==> src/rtl/stimulus_gen_if.sv <==
// -----------------------------------------------------------------------------
// stimulus_gen_if
//   Operand bus between the stimulus generator (producer) and its consumers
//   (the DUT and the result monitor).
//
//   dut_ia  WIDTH  operand A
//   dut_ib  WIDTH  operand B
//   valid   1      operands are a live test vector this cycle
//
//   master : producer side (drives all signals)
//   slave  : consumer side (samples all signals)
// -----------------------------------------------------------------------------
interface stimulus_gen_if #(
  parameter int WIDTH = 32
);
  logic [WIDTH-1:0] dut_ia;
  logic [WIDTH-1:0] dut_ib;
  logic             valid;

  modport master (output dut_ia, output dut_ib, output valid);
  modport slave  (input  dut_ia, input  dut_ib, input  valid);
endinterface

==> src/rtl/stimulus_gen.sv <==
// -----------------------------------------------------------------------------
// stimulus_gen
//   Operand-pair producer for a float32 DUT and its monitor. A run sweeps 16
//   float32 corner pairs, then issues i_num_vec pseudo-random pairs from two
//   Galois LFSRs (or runs until i_stop when i_num_vec is 0), then idles for
//   DRAIN_CYCLES so in-flight monitor checks still land, then reports DONE.
//   Monitor mismatch pulses are counted per run with saturation.
//
// Ports
//   clk          in   1      clock, all logic on posedge
//   reset        in   1      synchronous, active-high
//   i_start      in   1      start a run (accepted only in IDLE or DONE)
//   i_stop       in   1      end stimulus early (CORNER/RANDOM only)
//   i_num_vec    in   CNT_W  random vectors per run, 0 = until i_stop
//   i_seed       in   WIDTH  LFSR seed
//   i_event      in   1      mismatch pulse from the monitor
//   o_bus        master      operand bus: dut_ia, dut_ib, valid (registered)
//   o_busy       out  1      state is CORNER, RANDOM or DRAIN
//   o_done       out  1      state is DONE
//   o_vec_count  out  CNT_W  vectors issued this run, wraps
//   o_err_count  out  ERR_W  events counted this run, saturates
// -----------------------------------------------------------------------------
module stimulus_gen #(
  parameter int WIDTH        = 32,
  parameter int CNT_W        = 32,
  parameter int ERR_W        = 16,
  parameter int DRAIN_CYCLES = 8
) (
  input  logic              clk,
  input  logic              reset,
  input  logic              i_start,
  input  logic              i_stop,
  input  logic [CNT_W-1:0]  i_num_vec,
  input  logic [WIDTH-1:0]  i_seed,
  input  logic              i_event,
  stimulus_gen_if.master    o_bus,
  output logic              o_busy,
  output logic              o_done,
  output logic [CNT_W-1:0]  o_vec_count,
  output logic [ERR_W-1:0]  o_err_count
);

  typedef enum logic [2:0] {
    S_IDLE,
    S_CORNER,
    S_RANDOM,
    S_DRAIN,
    S_DONE
  } state_t;

  localparam int              DRAIN_W    = (DRAIN_CYCLES > 1) ? $clog2(DRAIN_CYCLES) : 1;
  localparam logic [DRAIN_W-1:0] DRAIN_LAST = DRAIN_W'(DRAIN_CYCLES - 1);
  localparam logic [WIDTH-1:0] LFSR_MASK  = WIDTH'(32'h8020_0003);
  localparam logic [WIDTH-1:0] SEED_GUARD = WIDTH'(32'h0000_0001);

  // Corner table: +0, 1.0, +inf, minimum denormal.
  function automatic logic [WIDTH-1:0] corner_val(input logic [1:0] sel);
    case (sel)
      2'd0:    return WIDTH'(32'h0000_0000);
      2'd1:    return WIDTH'(32'h3F80_0000);
      2'd2:    return WIDTH'(32'h7F80_0000);
      default: return WIDTH'(32'h0000_0001);
    endcase
  endfunction

  // Galois LFSR, right shift, feedback mask applied when the LSB shifts out.
  function automatic logic [WIDTH-1:0] lfsr_step(input logic [WIDTH-1:0] x);
    return (x >> 1) ^ (x[0] ? LFSR_MASK : '0);
  endfunction

  state_t             r_state;
  logic               r_start_pend;
  logic [3:0]         r_idx;
  logic [CNT_W-1:0]   r_num_vec;
  logic [CNT_W-1:0]   r_rand_cnt;
  logic [DRAIN_W-1:0] r_drain_cnt;
  logic [WIDTH-1:0]   r_lfsr_a;
  logic [WIDTH-1:0]   r_lfsr_b;
  logic [WIDTH-1:0]   r_dut_ia;
  logic [WIDTH-1:0]   r_dut_ib;
  logic               r_valid;
  logic [CNT_W-1:0]   r_vec_count;
  logic [ERR_W-1:0]   r_err_count;

  logic [3:0]         w_idx_next;
  logic               w_count_evt;
  logic               w_rand_last;
  logic [WIDTH-1:0]   w_seed_b;

  assign w_idx_next  = r_idx + 4'd1;
  assign w_count_evt = i_event && (r_state == S_CORNER || r_state == S_RANDOM ||
                                   r_state == S_DRAIN);
  assign w_rand_last = (r_num_vec != '0) && (r_rand_cnt == r_num_vec);
  assign w_seed_b    = ~i_seed;

  // Accepting i_start takes one edge (latch seeds/count, clear counters); the
  // following edge puts corner pair 0 on the bus. This keeps the bus aligned
  // with the state: o_valid is 1 exactly in CORNER/RANDOM cycles.
  // NOTE: every register here is updated with <= so all of them see the
  // pre-edge values of each other; blocking = would make the result depend on
  // statement order. Reset is synchronous, so it is just the first branch.
  always_ff @(posedge clk) begin
    if (reset) begin
      r_state      <= S_IDLE;
      r_start_pend <= 1'b0;
      r_idx        <= '0;
      r_num_vec    <= '0;
      r_rand_cnt   <= '0;
      r_drain_cnt  <= '0;
      r_lfsr_a     <= '0;
      r_lfsr_b     <= '0;
      r_dut_ia     <= '0;
      r_dut_ib     <= '0;
      r_valid      <= 1'b0;
      r_vec_count  <= '0;
      r_err_count  <= '0;
    end else begin
      if (w_count_evt && r_err_count != '1) begin
        r_err_count <= r_err_count + 1'b1;
      end

      case (r_state)
        S_IDLE, S_DONE: begin
          if (r_start_pend) begin
            r_start_pend <= 1'b0;
            r_state      <= S_CORNER;
            r_idx        <= '0;
            r_dut_ia     <= corner_val(2'd0);
            r_dut_ib     <= corner_val(2'd0);
            r_valid      <= 1'b1;
            r_vec_count  <= r_vec_count + 1'b1;
          end else if (i_start) begin
            r_start_pend <= 1'b1;
            r_num_vec    <= i_num_vec;
            r_lfsr_a     <= (i_seed   == '0) ? SEED_GUARD : i_seed;
            r_lfsr_b     <= (w_seed_b == '0) ? SEED_GUARD : w_seed_b;
            r_vec_count  <= '0;
            r_err_count  <= '0;
          end
        end

        S_CORNER: begin
          if (i_stop) begin
            r_state     <= S_DRAIN;
            r_drain_cnt <= '0;
            r_dut_ia    <= '0;
            r_dut_ib    <= '0;
            r_valid     <= 1'b0;
          end else if (r_idx == 4'd15) begin
            // First random vector is the loaded seed pair itself.
            r_state     <= S_RANDOM;
            r_rand_cnt  <= CNT_W'(1);
            r_dut_ia    <= r_lfsr_a;
            r_dut_ib    <= r_lfsr_b;
            r_lfsr_a    <= lfsr_step(r_lfsr_a);
            r_lfsr_b    <= lfsr_step(r_lfsr_b);
            r_vec_count <= r_vec_count + 1'b1;
          end else begin
            r_idx       <= w_idx_next;
            r_dut_ia    <= corner_val(w_idx_next[3:2]);
            r_dut_ib    <= corner_val(w_idx_next[1:0]);
            r_vec_count <= r_vec_count + 1'b1;
          end
        end

        S_RANDOM: begin
          if (i_stop || w_rand_last) begin
            r_state     <= S_DRAIN;
            r_drain_cnt <= '0;
            r_dut_ia    <= '0;
            r_dut_ib    <= '0;
            r_valid     <= 1'b0;
          end else begin
            r_rand_cnt  <= r_rand_cnt + 1'b1;
            r_dut_ia    <= r_lfsr_a;
            r_dut_ib    <= r_lfsr_b;
            r_lfsr_a    <= lfsr_step(r_lfsr_a);
            r_lfsr_b    <= lfsr_step(r_lfsr_b);
            r_vec_count <= r_vec_count + 1'b1;
          end
        end

        S_DRAIN: begin
          if (r_drain_cnt == DRAIN_LAST) begin
            r_state <= S_DONE;
          end else begin
            r_drain_cnt <= r_drain_cnt + 1'b1;
          end
        end

        default: r_state <= S_IDLE;
      endcase
    end
  end

  assign o_bus.dut_ia = r_dut_ia;
  assign o_bus.dut_ib = r_dut_ib;
  assign o_bus.valid  = r_valid;
  assign o_busy       = (r_state == S_CORNER) || (r_state == S_RANDOM) || (r_state == S_DRAIN);
  assign o_done       = (r_state == S_DONE);
  assign o_vec_count  = r_vec_count;
  assign o_err_count  = r_err_count;

endmodule

==> src/flat_wrapper.sv <==
// flat-port wrapper written by rule: the top's interface ports become plain ports
module stimulus_gen_flat 
#(
  parameter int WIDTH        = 32,
  parameter int CNT_W        = 32,
  parameter int ERR_W        = 16,
  parameter int DRAIN_CYCLES = 8
)
  (clk, reset, i_start, i_stop, i_num_vec, i_seed, i_event, o_busy, o_done, o_vec_count, o_err_count, o_bus_dut_ia, o_bus_dut_ib, o_bus_valid);
  stimulus_gen_if #(.WIDTH(WIDTH)) o_bus_i ();
  input  logic clk;
  input  logic reset;
  input  logic i_start;
  input  logic i_stop;
  input  logic [CNT_W-1:0] i_num_vec;
  input  logic [WIDTH-1:0] i_seed;
  input  logic i_event;
  output logic o_busy;
  output logic o_done;
  output logic [CNT_W-1:0] o_vec_count;
  output logic [ERR_W-1:0] o_err_count;
  output wire logic [$bits(o_bus_i.dut_ia)-1:0] o_bus_dut_ia;
  output wire logic [$bits(o_bus_i.dut_ib)-1:0] o_bus_dut_ib;
  output wire logic [$bits(o_bus_i.valid)-1:0] o_bus_valid;
  assign o_bus_dut_ia = o_bus_i.dut_ia;
  assign o_bus_dut_ib = o_bus_i.dut_ib;
  assign o_bus_valid = o_bus_i.valid;
  stimulus_gen #(.WIDTH(WIDTH), .CNT_W(CNT_W), .ERR_W(ERR_W), .DRAIN_CYCLES(DRAIN_CYCLES)) u_core (.clk(clk), .reset(reset), .i_start(i_start), .i_stop(i_stop), .i_num_vec(i_num_vec), .i_seed(i_seed), .i_event(i_event), .o_bus(o_bus_i), .o_busy(o_busy), .o_done(o_done), .o_vec_count(o_vec_count), .o_err_count(o_err_count));
endmodule
==> config.mk <==
export PLATFORM = asap7
export DESIGN_NAME = stimulus_gen_flat
export DESIGN_NICKNAME = d
export VERILOG_FILES = /design/src/rtl/stimulus_gen_if.sv /design/src/rtl/stimulus_gen.sv /design/src/flat_wrapper.sv
export SDC_FILE = /design/constraint.sdc
export NUM_CORES = 1
export LEC_CHECK = 0
export ABC_AREA = 1
export ABC_CLOCK_PERIOD_IN_PS = 1070
export BUFFER_PORTS_ARGS = -buffer_cell BUFx2_ASAP7_75t_R
export CORE_ASPECT_RATIO = 0.7
export CORE_MARGIN = 1.5
export CORE_UTILIZATION = 60
export CORNER = TC
export CTS_CLUSTER_DIAMETER = 25
export DETAILED_ROUTE_END_ITERATION = 10
export PLACE_DENSITY = 0.89
export SYNTH_ARGS = -nofsm -noshare
export SYNTH_HDL_FRONTEND = slang
export SYNTH_SLANG_ARGS = --single-unit
==> constraint.sdc <==
# times in ps, capacitances in fF
create_clock -name clk -period 1070 [get_ports clk]
set_clock_uncertainty 20 [all_clocks]
set_input_delay 107 -clock clk [delete_from_list [all_inputs] [get_ports clk]]
set_output_delay 107 -clock clk [all_outputs]
set_load 2 [all_outputs]
==> asap7_excerpts/config.mk <==
# Some lines of asap7/config.mk
# The design's config.mk overrides what is set with ?=.
export DONT_USE_CELLS          = *x1p*_ASAP7* *xp*_ASAP7*
export DONT_USE_CELLS          += SDF* ICG*
export IO_PLACER_H             ?= M4
export IO_PLACER_V             ?= M5
export PLACE_DENSITY ?= 0.60
export MIN_ROUTING_LAYER       ?= M2
export MIN_CLK_ROUTING_LAYER   ?= M4
export MAX_ROUTING_LAYER       ?= M7
==> asap7_excerpts/tech.lef <==
# Some lines of asap7/lef/asap7_tech_1x_201209.lef
LAYER M2
  TYPE ROUTING ;
  DIRECTION HORIZONTAL ;
  WIDTH 0.018 ;
  PITCH 0.045 0.036 ;
END M2
LAYER M3
  TYPE ROUTING ;
  DIRECTION VERTICAL ;
  PITCH 0.036 ;
  WIDTH 0.018 ;
END M3
LAYER M4
  TYPE ROUTING ;
  DIRECTION HORIZONTAL ;
  PITCH 0.048 ;
  WIDTH 0.024 ;
END M4
LAYER M5
  TYPE ROUTING ;
  DIRECTION VERTICAL ;
  PITCH 0.048 ;
  WIDTH 0.024 ;
END M5
LAYER M6
  TYPE ROUTING ;
  DIRECTION HORIZONTAL ;
  PITCH 0.064 ;
  WIDTH 0.032 ;
END M6
LAYER M7
  TYPE ROUTING ;
  DIRECTION VERTICAL ;
  PITCH 0.064 ;
  WIDTH 0.032 ;
  TYPE ROUTING ;
  DIRECTION VERTICAL ;
END M7
# Some lines of asap7/lef/asap7sc7p5t_28_R_1x_220121a.lef
SITE asap7sc7p5t
  CLASS CORE ;
  SIZE 0.054 BY 0.270 ;
END asap7sc7p5t
==> asap7_excerpts/setRC.tcl <==
# Some lines of asap7/setRC.tcl
# kohm/um and fF/um, for estimates until the routed wires are extracted.
set_layer_rc -layer M2 -resistance 4.62311E-02 -capacitance 1.84542E-01
set_layer_rc -layer M3 -resistance 3.63251E-02 -capacitance 1.53955E-01
set_layer_rc -layer M4 -resistance 2.03083E-02 -capacitance 1.89434E-01
set_layer_rc -layer M5 -resistance 1.93005E-02 -capacitance 1.71593E-01
set_layer_rc -layer M6 -resistance 1.18619E-02 -capacitance 1.76146E-01
set_layer_rc -layer M7 -resistance 1.25311E-02 -capacitance 1.47030E-01
set_wire_rc -signal -resistance 3.23151E-02 -capacitance 1.73323E-01
set_wire_rc -clock -resistance 5.13971E-02 -capacitance 1.44549E-01
==> asap7_excerpts/cells.lib <==
/* An excerpt, not the whole library; the values are those that the flow read. Cells: for some kinds
   of gate, the type with the most instances after synthesis of the first run. It also covers part
   of the worst setup path after synthesis of the first run. Some of that path's arcs have their
   delay table, in full. The other tables are samples, cut to their first index points. Units and
   nominal conditions, the same in each file, are given once. Everything else is left out. */
/* asap7/lib/NLDM/asap7sc7p5t_INVBUF_RVT_TT_nldm_220122.lib.gz */
library (asap7sc7p5t_INVBUF_RVT_TT_nldm_211120) {
  delay_model : table_lookup;
  capacitive_load_unit (1,ff);
  leakage_power_unit : "1pW";
  time_unit : "1ps";
  voltage_unit : "1V";
  nom_temperature : 25;
  nom_voltage : 0.7;
  operating_conditions (PVT_0P7V_25C) {
    process : 1;
    temperature : 25;
    voltage : 0.7;
  }
  lu_table_template (delay_template_7x7_x1) {
    variable_1 : input_net_transition;
    variable_2 : total_output_net_capacitance;
  }
  cell (BUFx6f_ASAP7_75t_R) {
    area : 0.1458;
    pin (Y) {
      direction : output;
      function : "A";
      max_capacitance : 184.32;
      timing () {
        related_pin : "A";
        timing_sense : positive_unate;
        timing_type : combinational;
        cell_rise (delay_template_7x7_x1) {
          index_1 ("5, 10, 20, 40, 80, 160, 320");
          index_2 ("2.88, 5.76, 11.52, 23.04, 46.08, 92.16, 184.32");
          values ( \
            "14.6889, 17.1104, 21.3629, 29.3102, 44.8283, 75.684, 137.297", \
            "16.4199, 18.8364, 23.095, 31.0416, 46.5694, 77.4367, 139.047", \
            "19.7255, 22.1322, 26.3731, 34.3126, 49.7557, 80.5637, 142.182", \
            "24.7103, 27.1907, 31.4782, 39.4574, 54.9336, 85.8037, 147.427", \
            "31.5073, 34.1041, 38.4662, 46.4557, 61.9693, 92.7839, 154.335", \
            "40.4254, 43.3018, 47.886, 55.9021, 71.342, 102.21, 164.215", \
            "51.7087, 55.0676, 60.1395, 68.4044, 83.7605, 114.497, 176.085" \
          );
        }
      }
    }
    pin (A) {
      direction : input;
      capacitance : 1.20287;
    }
  }
  cell (INVx1_ASAP7_75t_R) {
    area : 0.04374;
    leakage_power () {
      value : 51.1588;
    }
    pin (Y) {
      direction : output;
      function : "!A";
      max_capacitance : 46.08;
    }
    pin (A) {
      direction : input;
      capacitance : 0.619928;
    }
  }
}
/* asap7/lib/NLDM/asap7sc7p5t_SIMPLE_RVT_TT_nldm_211120.lib.gz */
library (asap7sc7p5t_SIMPLE_RVT_TT_nldm_211120) {
  lu_table_template (delay_template_7x7_x1) {
    variable_1 : input_net_transition;
    variable_2 : total_output_net_capacitance;
  }
  power_lut_template (power_template_7x7_x1) {
    variable_1 : input_transition_time;
    variable_2 : total_output_net_capacitance;
  }
  cell (NAND2x1_ASAP7_75t_R) {
    area : 0.08748;
    leakage_power () {
      value : 91.2355;
    }
    pin (Y) {
      direction : output;
      function : "(!A) + (!B)";
      max_capacitance : 46.08;
      internal_power () {
        related_pin : "B";
        rise_power (power_template_7x7_x1) {
          index_1 ("5, 10");
          index_2 ("0.72, 1.44");
          values ( \
            "0.193895, 0.201608", \
            "0.186267, 0.19231" \
          );
        }
      }
    }
    pin (A) {
      direction : input;
      capacitance : 0.990183;
    }
    pin (B) {
      direction : input;
      capacitance : 0.990331;
    }
  }
  cell (NOR2x1_ASAP7_75t_R) {
    area : 0.08748;
    leakage_power () {
      value : 82.0628;
    }
    pin (Y) {
      direction : output;
      function : "(!A * !B)";
      max_capacitance : 46.08;
      timing () {
        related_pin : "B";
        timing_sense : negative_unate;
        timing_type : combinational;
        cell_rise (delay_template_7x7_x1) {
          index_1 ("5, 10, 20, 40, 80, 160, 320");
          index_2 ("0.72, 1.44, 2.88, 5.76, 11.52, 23.04, 46.08");
          values ( \
            "8.21993, 11.1629, 16.8677, 28.0452, 50.4656, 95.2178, 184.709", \
            "9.71345, 12.7294, 18.3724, 29.6078, 52.0548, 96.8005, 186.4", \
            "12.2779, 15.8252, 21.623, 32.8967, 55.2697, 99.886, 189.438", \
            "15.6756, 20.4139, 27.8606, 39.4473, 61.8779, 106.531, 195.971", \
            "19.9003, 26.358, 36.3008, 51.8688, 75.5422, 120.47, 208.914", \
            "25.2662, 33.8815, 47.4124, 68.0857, 99.8104, 147.629, 237.408", \
            "31.9081, 43.0836, 61.2083, 89.1961, 132.093, 195.567, 292.277" \
          );
        }
      }
      internal_power () {
        related_pin : "B";
        rise_power (power_template_7x7_x1) {
          index_1 ("5, 10");
          index_2 ("0.72, 1.44");
          values ( \
            "0.228081, 0.232551", \
            "0.22085, 0.227728" \
          );
        }
      }
    }
    pin (A) {
      direction : input;
      capacitance : 1.00136;
    }
    pin (B) {
      direction : input;
      capacitance : 1.01718;
    }
  }
}
* Yosys cells after proc, flatten, opt, wreduce, memory -nomap -nowiden
Cells that the tools add are included.
Word-level totals: register bits after elaboration 252, bits of input ports 69, output and inout bits 115, logic and storage cells 133
Cells by class: $add $sub $neg 5, eq/ne operators 25, mux-type cells 60, bitwise operators 4, reductions and logical operators 26
Operators with widths (number):
- $mux W32 | 28
- $pmux W32 S3 | 5
- $pmux W31 S3 | 2
- $add A32 B1 Y32 const B | 2
- $logic_not A32 Y1 | 2
- $mux W16 | 4
- $pmux W32 S2 | 1
- $xor A31 B32 Y32 | 2
- $eq A32 B32 Y1 | 1
- $not A32 Y32 | 1
- $reduce_bool A32 Y1 | 1
- $mux W3 | 8
- $reduce_and A4 Y1 | 6
- $add A16 B1 Y16 const B | 1
- $ne A16 B16 Y1 const B | 1
- $ne A2 B2 Y1 const B | 7
- $mux W4 | 3
- $pmux W3 S4 | 1
- $pmux W3 S3 | 1
- $ne A2 B1 Y1 const B | 4
- $pmux W4 S2 | 1
- $eq A3 B2 Y1 const B | 2
- $eq A3 B3 Y1 const B | 2
- $ne A3 B2 Y1 const B | 2
- 19 further kinds | 32

* Depth between registers and ports, before layout
Gate-level depths: netlist of the first run.
word-level depth 9, gate-level depth with buffers 13, depth with buffers taken out 12

* Worst setup path after synthesis of the first run
OpenSTA, ideal clock, no wires.
path kind reg2reg, start point register u_core.r_state[0], end point register u_core.r_lfsr_a[17], library setup time 20.4 ps, data arrival time 329.0 ps, data required time 1029.6 ps, path slack 700.6 ps, cell stages (with the launch flop) 14, buffers on the path 2, clock period less this slack 369.4 ps, path through DFFHQNx1 -> INVx2 -> AND3x2 -> INVx3 -> NAND2x2 -> NOR2x1 -> NOR2x1 -> INVx1 -> OR3x1 -> AOI21x1 -> BUFx6f -> BUFx12f -> OAI21x1 -> NOR2x1
On the way: word-level cells in the longest chain between the ends 4, elaborated cells on any way between the ends 13, classes of those cells eq/ne: 8; mux: 1; reduce/logical: 4
Ends and longest elaborated chain:
- start: declaration | line stimulus_gen.sv:71 | state_t r_state;
- start signal: assignment | line stimulus_gen.sv:104 | r_state <= S_IDLE;
- start signal: assignment | line stimulus_gen.sv:126 | r_state <= S_CORNER;
- start signal: assignment | line stimulus_gen.sv:144 | r_state <= S_DRAIN;
- $eq A3 B3 Y1 / $logic_not A3 Y1 (equally long branches) | line stimulus_gen.sv:122 | case (r_state)
- $reduce_or A2 Y1 | line stimulus_gen.sv:122
- $ne A2 B2 Y1 (no line) / $reduce_bool A3 Y1 (equally long branches)
- $reduce_and A6 Y1 (no line)
- end signal: assignment | line stimulus_gen.sv:135 | r_lfsr_a <= (i_seed == '0) ? SEED_GUARD : i_seed;
- end signal: assignment | line stimulus_gen.sv:155 | r_lfsr_a <= lfsr_step(r_lfsr_a);
- end signal: assignment | line stimulus_gen.sv:177 | r_lfsr_a <= lfsr_step(r_lfsr_a);
- end: declaration | line stimulus_gen.sv:77 | logic [WIDTH-1:0] r_lfsr_a;
Several ways; a longest one is shown, not always the timed one. A chain may end at the register's enable or synchronous reset.

* Worst setup path in the final report of the first run
start point register u_core.r_state[0], end point register u_core.r_lfsr_a[9]
Same word-level chain as after synthesis.

* Cells and area after synthesis of the first run, for the excerpt's cell types
Instances and area:
- INVx1 | number 316, area 13.822 um2
- NOR2x1 | number 282, area 24.669 um2
- NAND2x1 | number 275, area 24.057 um2
- BUFx6f | number 7, area 1.021 um2
- types not in the excerpt (30) | number 1062, area 162.377 um2
- all cells | number 1942, area 225.946 um2

* Cell delays on the worst setup path before layout of the first run
OpenSTA, ideal clock, no wires.
Start of the path: path kind reg2reg, launch clock arrival 0.0 ps
Arcs:
- DFFHQNx1 | timing arc CLK -> QN, edge in and out rise -> fall, input slew 0.0 ps, load capacitance 2.74 fF, arc delay 56.4 ps, arrival at the output 56.4 ps
- INVx2 | timing arc A -> Y, edge in and out fall -> rise, input slew 34.0 ps, load capacitance 1.72 fF, arc delay 14.7 ps, arrival at the output 71.1 ps
- AND3x2 | timing arc A -> Y, edge in and out rise -> rise, input slew 16.4 ps, load capacitance 4.88 fF, arc delay 39.2 ps, arrival at the output 110.3 ps
- INVx3 | timing arc A -> Y, edge in and out rise -> fall, input slew 29.7 ps, load capacitance 7.17 fF, arc delay 19.2 ps, arrival at the output 129.4 ps
- NAND2x2 | timing arc B -> Y, edge in and out fall -> rise, input slew 22.5 ps, load capacitance 6.88 fF, arc delay 26.0 ps, arrival at the output 155.4 ps
- NOR2x1 | timing arc B -> Y, edge in and out rise -> fall, input slew 38.1 ps, load capacitance 1.01 fF, arc delay 16.7 ps, arrival at the output 172.1 ps
- NOR2x1 | timing arc B -> Y, edge in and out fall -> rise, input slew 16.8 ps, load capacitance 0.62 fF, arc delay 11.0 ps, arrival at the output 183.1 ps
- INVx1 | timing arc A -> Y, edge in and out rise -> fall, input slew 12.7 ps, load capacitance 1.60 fF, arc delay 11.6 ps, arrival at the output 194.6 ps
- OR3x1 | timing arc A -> Y, edge in and out fall -> fall, input slew 13.8 ps, load capacitance 1.13 fF, arc delay 29.9 ps, arrival at the output 224.6 ps
- AOI21x1 | timing arc B -> Y, edge in and out fall -> rise, input slew 14.8 ps, load capacitance 3.50 fF, arc delay 24.3 ps, arrival at the output 248.9 ps
- BUFx6f | timing arc A -> Y, edge in and out rise -> rise, input slew 39.6 ps, load capacitance 16.16 fF, arc delay 34.6 ps, arrival at the output 283.5 ps
- BUFx12f | timing arc A -> Y, edge in and out rise -> rise, input slew 28.5 ps, load capacitance 9.52 fF, arc delay 24.0 ps, arrival at the output 307.5 ps
- OAI21x1 | timing arc A2 -> Y, edge in and out rise -> fall, input slew 12.9 ps, load capacitance 1.01 fF, arc delay 10.6 ps, arrival at the output 318.1 ps
- NOR2x1 | timing arc B -> Y, edge in and out fall -> rise, input slew 17.8 ps, load capacitance 0.56 fF, arc delay 10.9 ps, arrival at the output 329.0 ps
End of the path: data arrival time 329.0 ps, data required time 1029.6 ps, path slack 700.6 ps

==> results of run 1 <==
[flip-flops by register name, indices dropped and copies added (netlist names)]
name / count
u_core.o_bus.dut_ia: 32
u_core.o_bus.dut_ib: 32
u_core.o_vec_count: 32
u_core.r_lfsr_a: 32
u_core.r_lfsr_b: 32
u_core.r_num_vec: 32
u_core.r_rand_cnt: 32
u_core.o_err_count: 16
u_core.r_idx: 4
u_core.r_drain_cnt: 3
u_core.r_state: 3
u_core.o_bus.valid: 1
u_core.r_start_pend: 1
[worst register-to-register path: stages, from the launching register on]
cell	delay, ps
DFFHQNx1	66
INVx2	15
OR3x1	90
NAND2x2	36
BUFx3	73
NOR2x1	71
NOR2x1	17
INVx1	15
OR3x1	32
AOI21x1	16
BUFx6f	59
INVx3	122
NOR2x1	53
NOR2x1	20
[area by class of cell]
| class | count | area share |
|---|---|---|
| clock buffers | 23 | 0.0250 |
| clock inverters | 2 | 0.000604 |
| inverters | 322 | 0.0592 |
| multi-input cells | 1272 | 0.535 |
| flip-flops and latches | 252 | 0.305 |
| well taps | 118 | 0.0143 |
| repair buffers | 197 | 0.0611 |
[how the worst min path moves through the flow]
stage                               startpoint                                 to  slack, ps
2_1_floorplan  u_core.o_bus.valid$_SDFFE_PP0P_    u_core.o_bus.valid$_SDFFE_PP0P_         31
3_3_place_gp   u_core.o_bus.valid$_SDFFE_PP0P_    u_core.o_bus.valid$_SDFFE_PP0P_         34
3_5_place_dp   u_core.o_bus.valid$_SDFFE_PP0P_    u_core.o_bus.valid$_SDFFE_PP0P_         34
4_1_cts                          i_num_vec[21]  u_core.r_num_vec[21]$_SDFFE_PP0P_         30
5_1_grt                          i_num_vec[17]  u_core.r_num_vec[17]$_SDFFE_PP0P_         29
6_report                         i_num_vec[21]  u_core.r_num_vec[21]$_SDFFE_PP0P_         32
[cell usage in the layout (no fill, tap or decap), types with 12 or more instances in the layout]
cell type and count:
AOI21x1 166, BUFx16f 12, BUFx2 184, XNOR2x2 32, OAI21x1 92, AND4x1 20, DFFHQNx1 252, BUFx3 12
NAND2x1 275, NAND3x1 17, AND3x1 58, XOR2x2 51, AND2x2 81, OA21x2 17, AO21x1 110, NOR2x1 282
OA211x2 35, INVx1 314
[layer usage]
metal	vias to the layer above	wire length, um
M1	6268	-
M2	8369	1770
M3	888	2090
M4	160	428
M5	0	170
M6	0	0
M7	-	0
[synth_stat cells (20+ instances only)]
library cell,count
AND2x2,81
XNOR2x2,32
AND3x1,58
NOR2x1,282
NAND2x1,275
XOR2x2,51
OA211x2,35
AND4x1,20
OAI21x1,92
INVx1,316
BUFx2,64
AOI21x1,166
AO21x1,110
DFFHQNx1,252
[metrics by stage]
step           setup WS [ps]  cell area (um2)  hold slack (ps)  std cells
2_1_floorplan            701              226             31.4       1942
3_3_place_gp             395              235             33.6       2161
3_5_place_dp             382              235             33.9       2161
4_1_cts                  376              241             30.3       2186
5_1_grt                  333              241             28.8       2186
6_report                 354              241             32.2       2186
[where the power goes]
group,internal [mW],total [mW],leakage (nW),switching [mW]
logic,0.214,0.582,144,0.368
registers,0.369,0.406,56.0,0.0364
clock network,0.119,0.218,9.46,0.0987
[logic make-up (layout without fill, tap and decap cells)]
logic type / count (synthesis) / in the layout
simple gates: 765 / 765
compound gates: 424 / 424
buf+inv: 418 / 544
flops: 252 / 252
xor+xnor: 83 / 83
==> metrics.cfg, run 1 <==
[cells_and_area]
drive_gt1_frac = 0.218
area_delta_synth_final_pct = 6.75
seqCellArea_um2 = 73.5
multi_input_area_um2 = 129
utilization = 0.654
nets = 2129
antenna_cells = 0
fillers = 1908

[timing]
worstMarginPinSlew_ps = 312
fin_crit_sh = 0.669
setup_viol = 0
hold_violations = 0
fin_crit_ps = 716
slew_headroom = 0.0242
max_freq_ghz = 1.40
drv_slew = 0
finalSetupTns_ps = 0
rsz0062_at_grt = no

[pwr]
power_leakage_nw = 209
fin_total_pwr_mw = 1.21
peakVddDrop_uv = 3240
p_per_area_nw_per_um2 = 5000

[worst_setup_path]
reg2reg_to = u_core.r_lfsr_a[9]$_SDFFE_PP0P_
crit_path_max_incr_delay_ps = 112
worstPathArrival_ps = 767
cp-endpoint = u_core.r_lfsr_a[9]$_SDFFE_PP0P_
r2r-start = u_core.r_state[0]$_SDFFE_PP0P_
criticalPathCategory = register to register
reg2reg_slack_ps = 354
crit_cells = 13
worstRegToRegCells = 13
path_cells = INVx2 > OR3x1 > NAND2x2 > BUFx3 > NOR2x1 > NOR2x1 > INVx1 > OR3x1 > AOI21x1 > BUFx6f > INVx3 > NOR2x1 > NOR2x1
crit_top_cell = NOR2x1
critPathBufInv = 5
cp_top_family = buffers and inverters
crit_start = u_core.r_state[0]$_SDFFE_PP0P_
slowest_stage = INVx3
critPathCaptureType = register
required_ps = 1121
path_max_fanout = 75
cp-start-kind = register

[synthesis]
synth_compound_area_frac = 0.205
synthSimpleGateAreaFrac = 0.308
synth-async-reset-ratio = 0
syn-num-nets = 2011
synth_comb_area_leader = simple AND/OR/NAND/NOR gates
ys_types = 34
yosys.area.top_type = DFFHQNx1
synth_seq_area_share = 0.325
synthCells = 1942
synth_top_area_frac = 0.325
synth_fa_ha_area_frac = 0
syn_area_per_cell_um2 = 0.116
ys_ff_latch = 252
netlist_area_um2 = 226
synth-main-ff-cell = DFFHQNx1
synth_area_leaders = DFFHQNx1, NOR2x1, NAND2x1, AOI21x1, INVx1
synthXorXnorAreaFrac = 0.0589
yosysWarnings = 1

[die]
core_area_um2 = 369
die_area_um2 = 504
start_util = 0.612
rows = 59
die_h_um = 19.2
fp.dieW_um = 26.2
io_pins = 184

[global_routing]
grt-busiest-layer = M2
grt_usage = 0.104
m4_usage = 0.0232
grt_max_degree = 76
use_m3 = 0.206
grt_overflow = 0
grt_pass1_vias = 14400
grt_pass1_wl_mm = 7.05
m2_usage = 0.256

[routing]
totalWireLength_mm = 4.46
num_vias = 15700
viasPerCell = 7.18
first_pass_iters = 4
drt_iter0_drc = 277
drc_errors = 0
wl_per_cell_um = 2.04
ant_nets = 0

[place]
hpwl_mm = 3.22
io_buffers = 183
globalplace.congestion = 0.565

[clocking]
clk_pin_slew_ps = 20
cts.sinks = 252
insertion_delay_ps = 85
cts_tree = done
numCtsBuffers = 15
cts_root_buf = BUFx8
postCtsSetupRepairBufs = 0
cts_resized = 0
cts_htree_levels = 1
holdBufCountCts = 0
clk_path_buf_depth = 3

[outcome]
status = finished clean

[run]
maxCapViolCount = 0

[hold_path]
min_path_cells = 2
hp-class = input port to register

Note: power is estimated with default switching activity, not from simulation.
==> run 2: changes to the inputs <==
- ABC_CLOCK_PERIOD_IN_PS: 1070 -> 610
- CORE_UTILIZATION: 60 -> 54
- PLACE_DENSITY: 0.89 -> 0.85
- clock period: 1070 -> 610 ps (I/O delays scaled with it)
==> metrics.cfg, run 2 (synthesis gave the netlist of run 1 again) <==
[global_routing]
grt_usage = 0.0964  ; -0.00762
grt_max_degree = 75  ; -1.3%
grt_pass1_vias = 14800  ; +2.8%
grt_pass1_wl_mm = 7.25  ; +2.8%
grt_overflow = 0  ; unchanged

[worst_setup_path]
reg2reg_slack_ps = 120  ; -234 ps
cp-start-kind = register
crit_start = u_core.r_state[2]$_SDFFE_PP0P_
reg2reg_to = u_core.r_lfsr_b[10]$_SDFFE_PP0P_
required_ps = 663  ; -458 ps
worstPathArrival_ps = 543  ; -224 ps
path_max_fanout = 71  ; -5.3%
criticalPathCategory = register to register
worstRegToRegCells = 9  ; -4
critPathCaptureType = register
r2r-start = u_core.r_state[2]$_SDFFE_PP0P_

[hold_path]
hp-class = input port to register
min_path_cells = 4  ; +2
hp-start = i_seed[19]
whs_endpoint = u_core.r_lfsr_a[19]$_SDFFE_PP0P_

[cells_and_area]
antenna_cells = 0  ; unchanged
area_delta_synth_final_pct = 7.83
layout_common_cells = INVx1, NOR2x1, NAND2x1
utilization = 0.596  ; -0.0573
drive_gt1_frac = 0.231  ; +0.0134
nets = 2165  ; +1.7%
mostFrequentLayoutCell = INVx1

[timing]
worstMarginPinSlew_ps = 226  ; -86.7 ps
finalSetupTns_ps = 0  ; unchanged
max_freq_ghz = 2.04  ; +46%
rsz0062_at_grt = no
fin_crit_ps = 490  ; -226 ps
fin_crit_sh = 0.803  ; +0.134
slew_headroom = 0.295  ; +0.271
setup_viol = 0  ; unchanged
drv_slew = 0  ; unchanged
hold_violations = 0  ; unchanged

[routing]
m2_length_mm = 1.81  ; +2.1%
num_vias = 15700  ; -0.077%
drt_iter0_drc = 271  ; -2.2%
wl_m4_um = 405  ; -5.4%
drc_errors = 0  ; unchanged
wl_per_cell_um = 2.02  ; -1.1%
route.m3.wl_mm = 2.13  ; +2.0%
totalWireLength_mm = 4.50  ; +0.83%
ant_nets = 0  ; unchanged
first_pass_iters = 4  ; unchanged
viasPerCell = 7.03  ; -2.0%

[place]
io_buffers = 183  ; unchanged
hpwl_mm = 3.32  ; +2.9%
globalplace.congestion = 0.568  ; +0.50%

[die]
fp.dieW_um = 27.4  ; +4.8%
core_area_um2 = 409  ; +11%
rows = 62  ; +5.1%
die_area_um2 = 552  ; +9.6%
start_util = 0.553  ; -0.0593
die_h_um = 20.1  ; +4.6%
io_pins = 184  ; unchanged

[clocking]
insertion_delay_ps = 85  ; about the same
cts_tree = done
numCtsBuffers = 15  ; unchanged
clk_pin_slew_ps = 20  ; about the same
clk_path_buf_depth = 3  ; unchanged
cts_htree_levels = 1  ; unchanged
cts.sinks = 252  ; unchanged
cts_resized = 0  ; unchanged
cts_root_buf = BUFx8

[pwr]
p_per_area_nw_per_um2 = 8580  ; +72%
peakVddDrop_uv = 5420  ; +67%
power_leakage_nw = 211  ; +0.99%

[run]
maxCapViolCount = 0  ; unchanged

[outcome]
status = finished clean

[run 2: cell types whose count changed in the layout (fill, tap and decap cells not counted)]
cell	previous run	this run
BUFx10	2	0
BUFx6f	2	5
INVx5	0	1
BUFx2	184	217
BUFx24	2	1
BUFx3	12	13
INVx3	5	6
[run 2: timing repair]
item	in CTS	in global routing
hold buffers	32	0
endpoints found under the hold margin	32	0
setup buffers	0	0
setup endpoints to repair	0	0
[run 2: how the worst max path moves through the flow]
stage          depth (start not counted)                                   end
4_1_cts                                9    u_core.r_drain_cnt[1]$_SDFFE_PP0P_
2_1_floorplan                         13      u_core.r_lfsr_a[17]$_SDFFE_PP0P_
6_report                               9      u_core.r_lfsr_b[10]$_SDFFE_PP0P_
3_3_place_gp                           7  u_core.o_bus.dut_ia[27]$_SDFFE_PP0P_
3_5_place_dp                           7  u_core.o_bus.dut_ia[28]$_SDFFE_PP0P_
5_1_grt                                7  u_core.o_bus.dut_ia[28]$_SDFFE_PP0P_
[run 2: final cells by class]
type | instances | area [um2]
Inverter | 322 | 14.3
Sequential cell | 252 | 73.5
Fill cell | 2092 | 165
Clock buffer | 21 | 5.26
Clock inverter | 4 | 0.321
Tap cell | 124 | 3.62
Multi-Input combinational cell | 1272 | 129
Timing Repair Buffer | 233 | 17.6
[run 2: layer usage]
layer  up-vias  part of all wire  track usage
M1        6340                 -            -
M2        8356              0.40        0.236
M3         828              0.47        0.193
M4         149             0.090       0.0209
M5           0             0.034       0.0177
M6           0                 0            0
M7           -                 0            0
[run 2: power breakdown]
group	switching (mW)	internal (mW)	total, mW
combinational	0.646	0.378	1.02
sequential	0.0625	0.648	0.711
clock	0.174	0.182	0.356
[run 2: metrics by stage]
step	instance area (um2)	hold WS (ps)	total power [mW]	worst slack (ps)	cells
floorplan	226	31.4	1.69	241	1942
global placement	236	33.4	1.73	151	2171
detailed placement	236	34.0	1.74	140	2171
CTS	244	0.915	2.09	134	2228
global route	244	0.0754	2.16	109	2228
finish	244	2.57	2.09	120	2228
[run 2: worst max-delay path, stage by stage, from the launching register on]
cell and delay, ps:
DFFHQNx1 62, INVx2 18, OR3x1 64, NAND2x2 37
BUFx3 81, INVx1 25, BUFx3 50, AO21x1 41
NOR2x1 14, NOR2x1 18
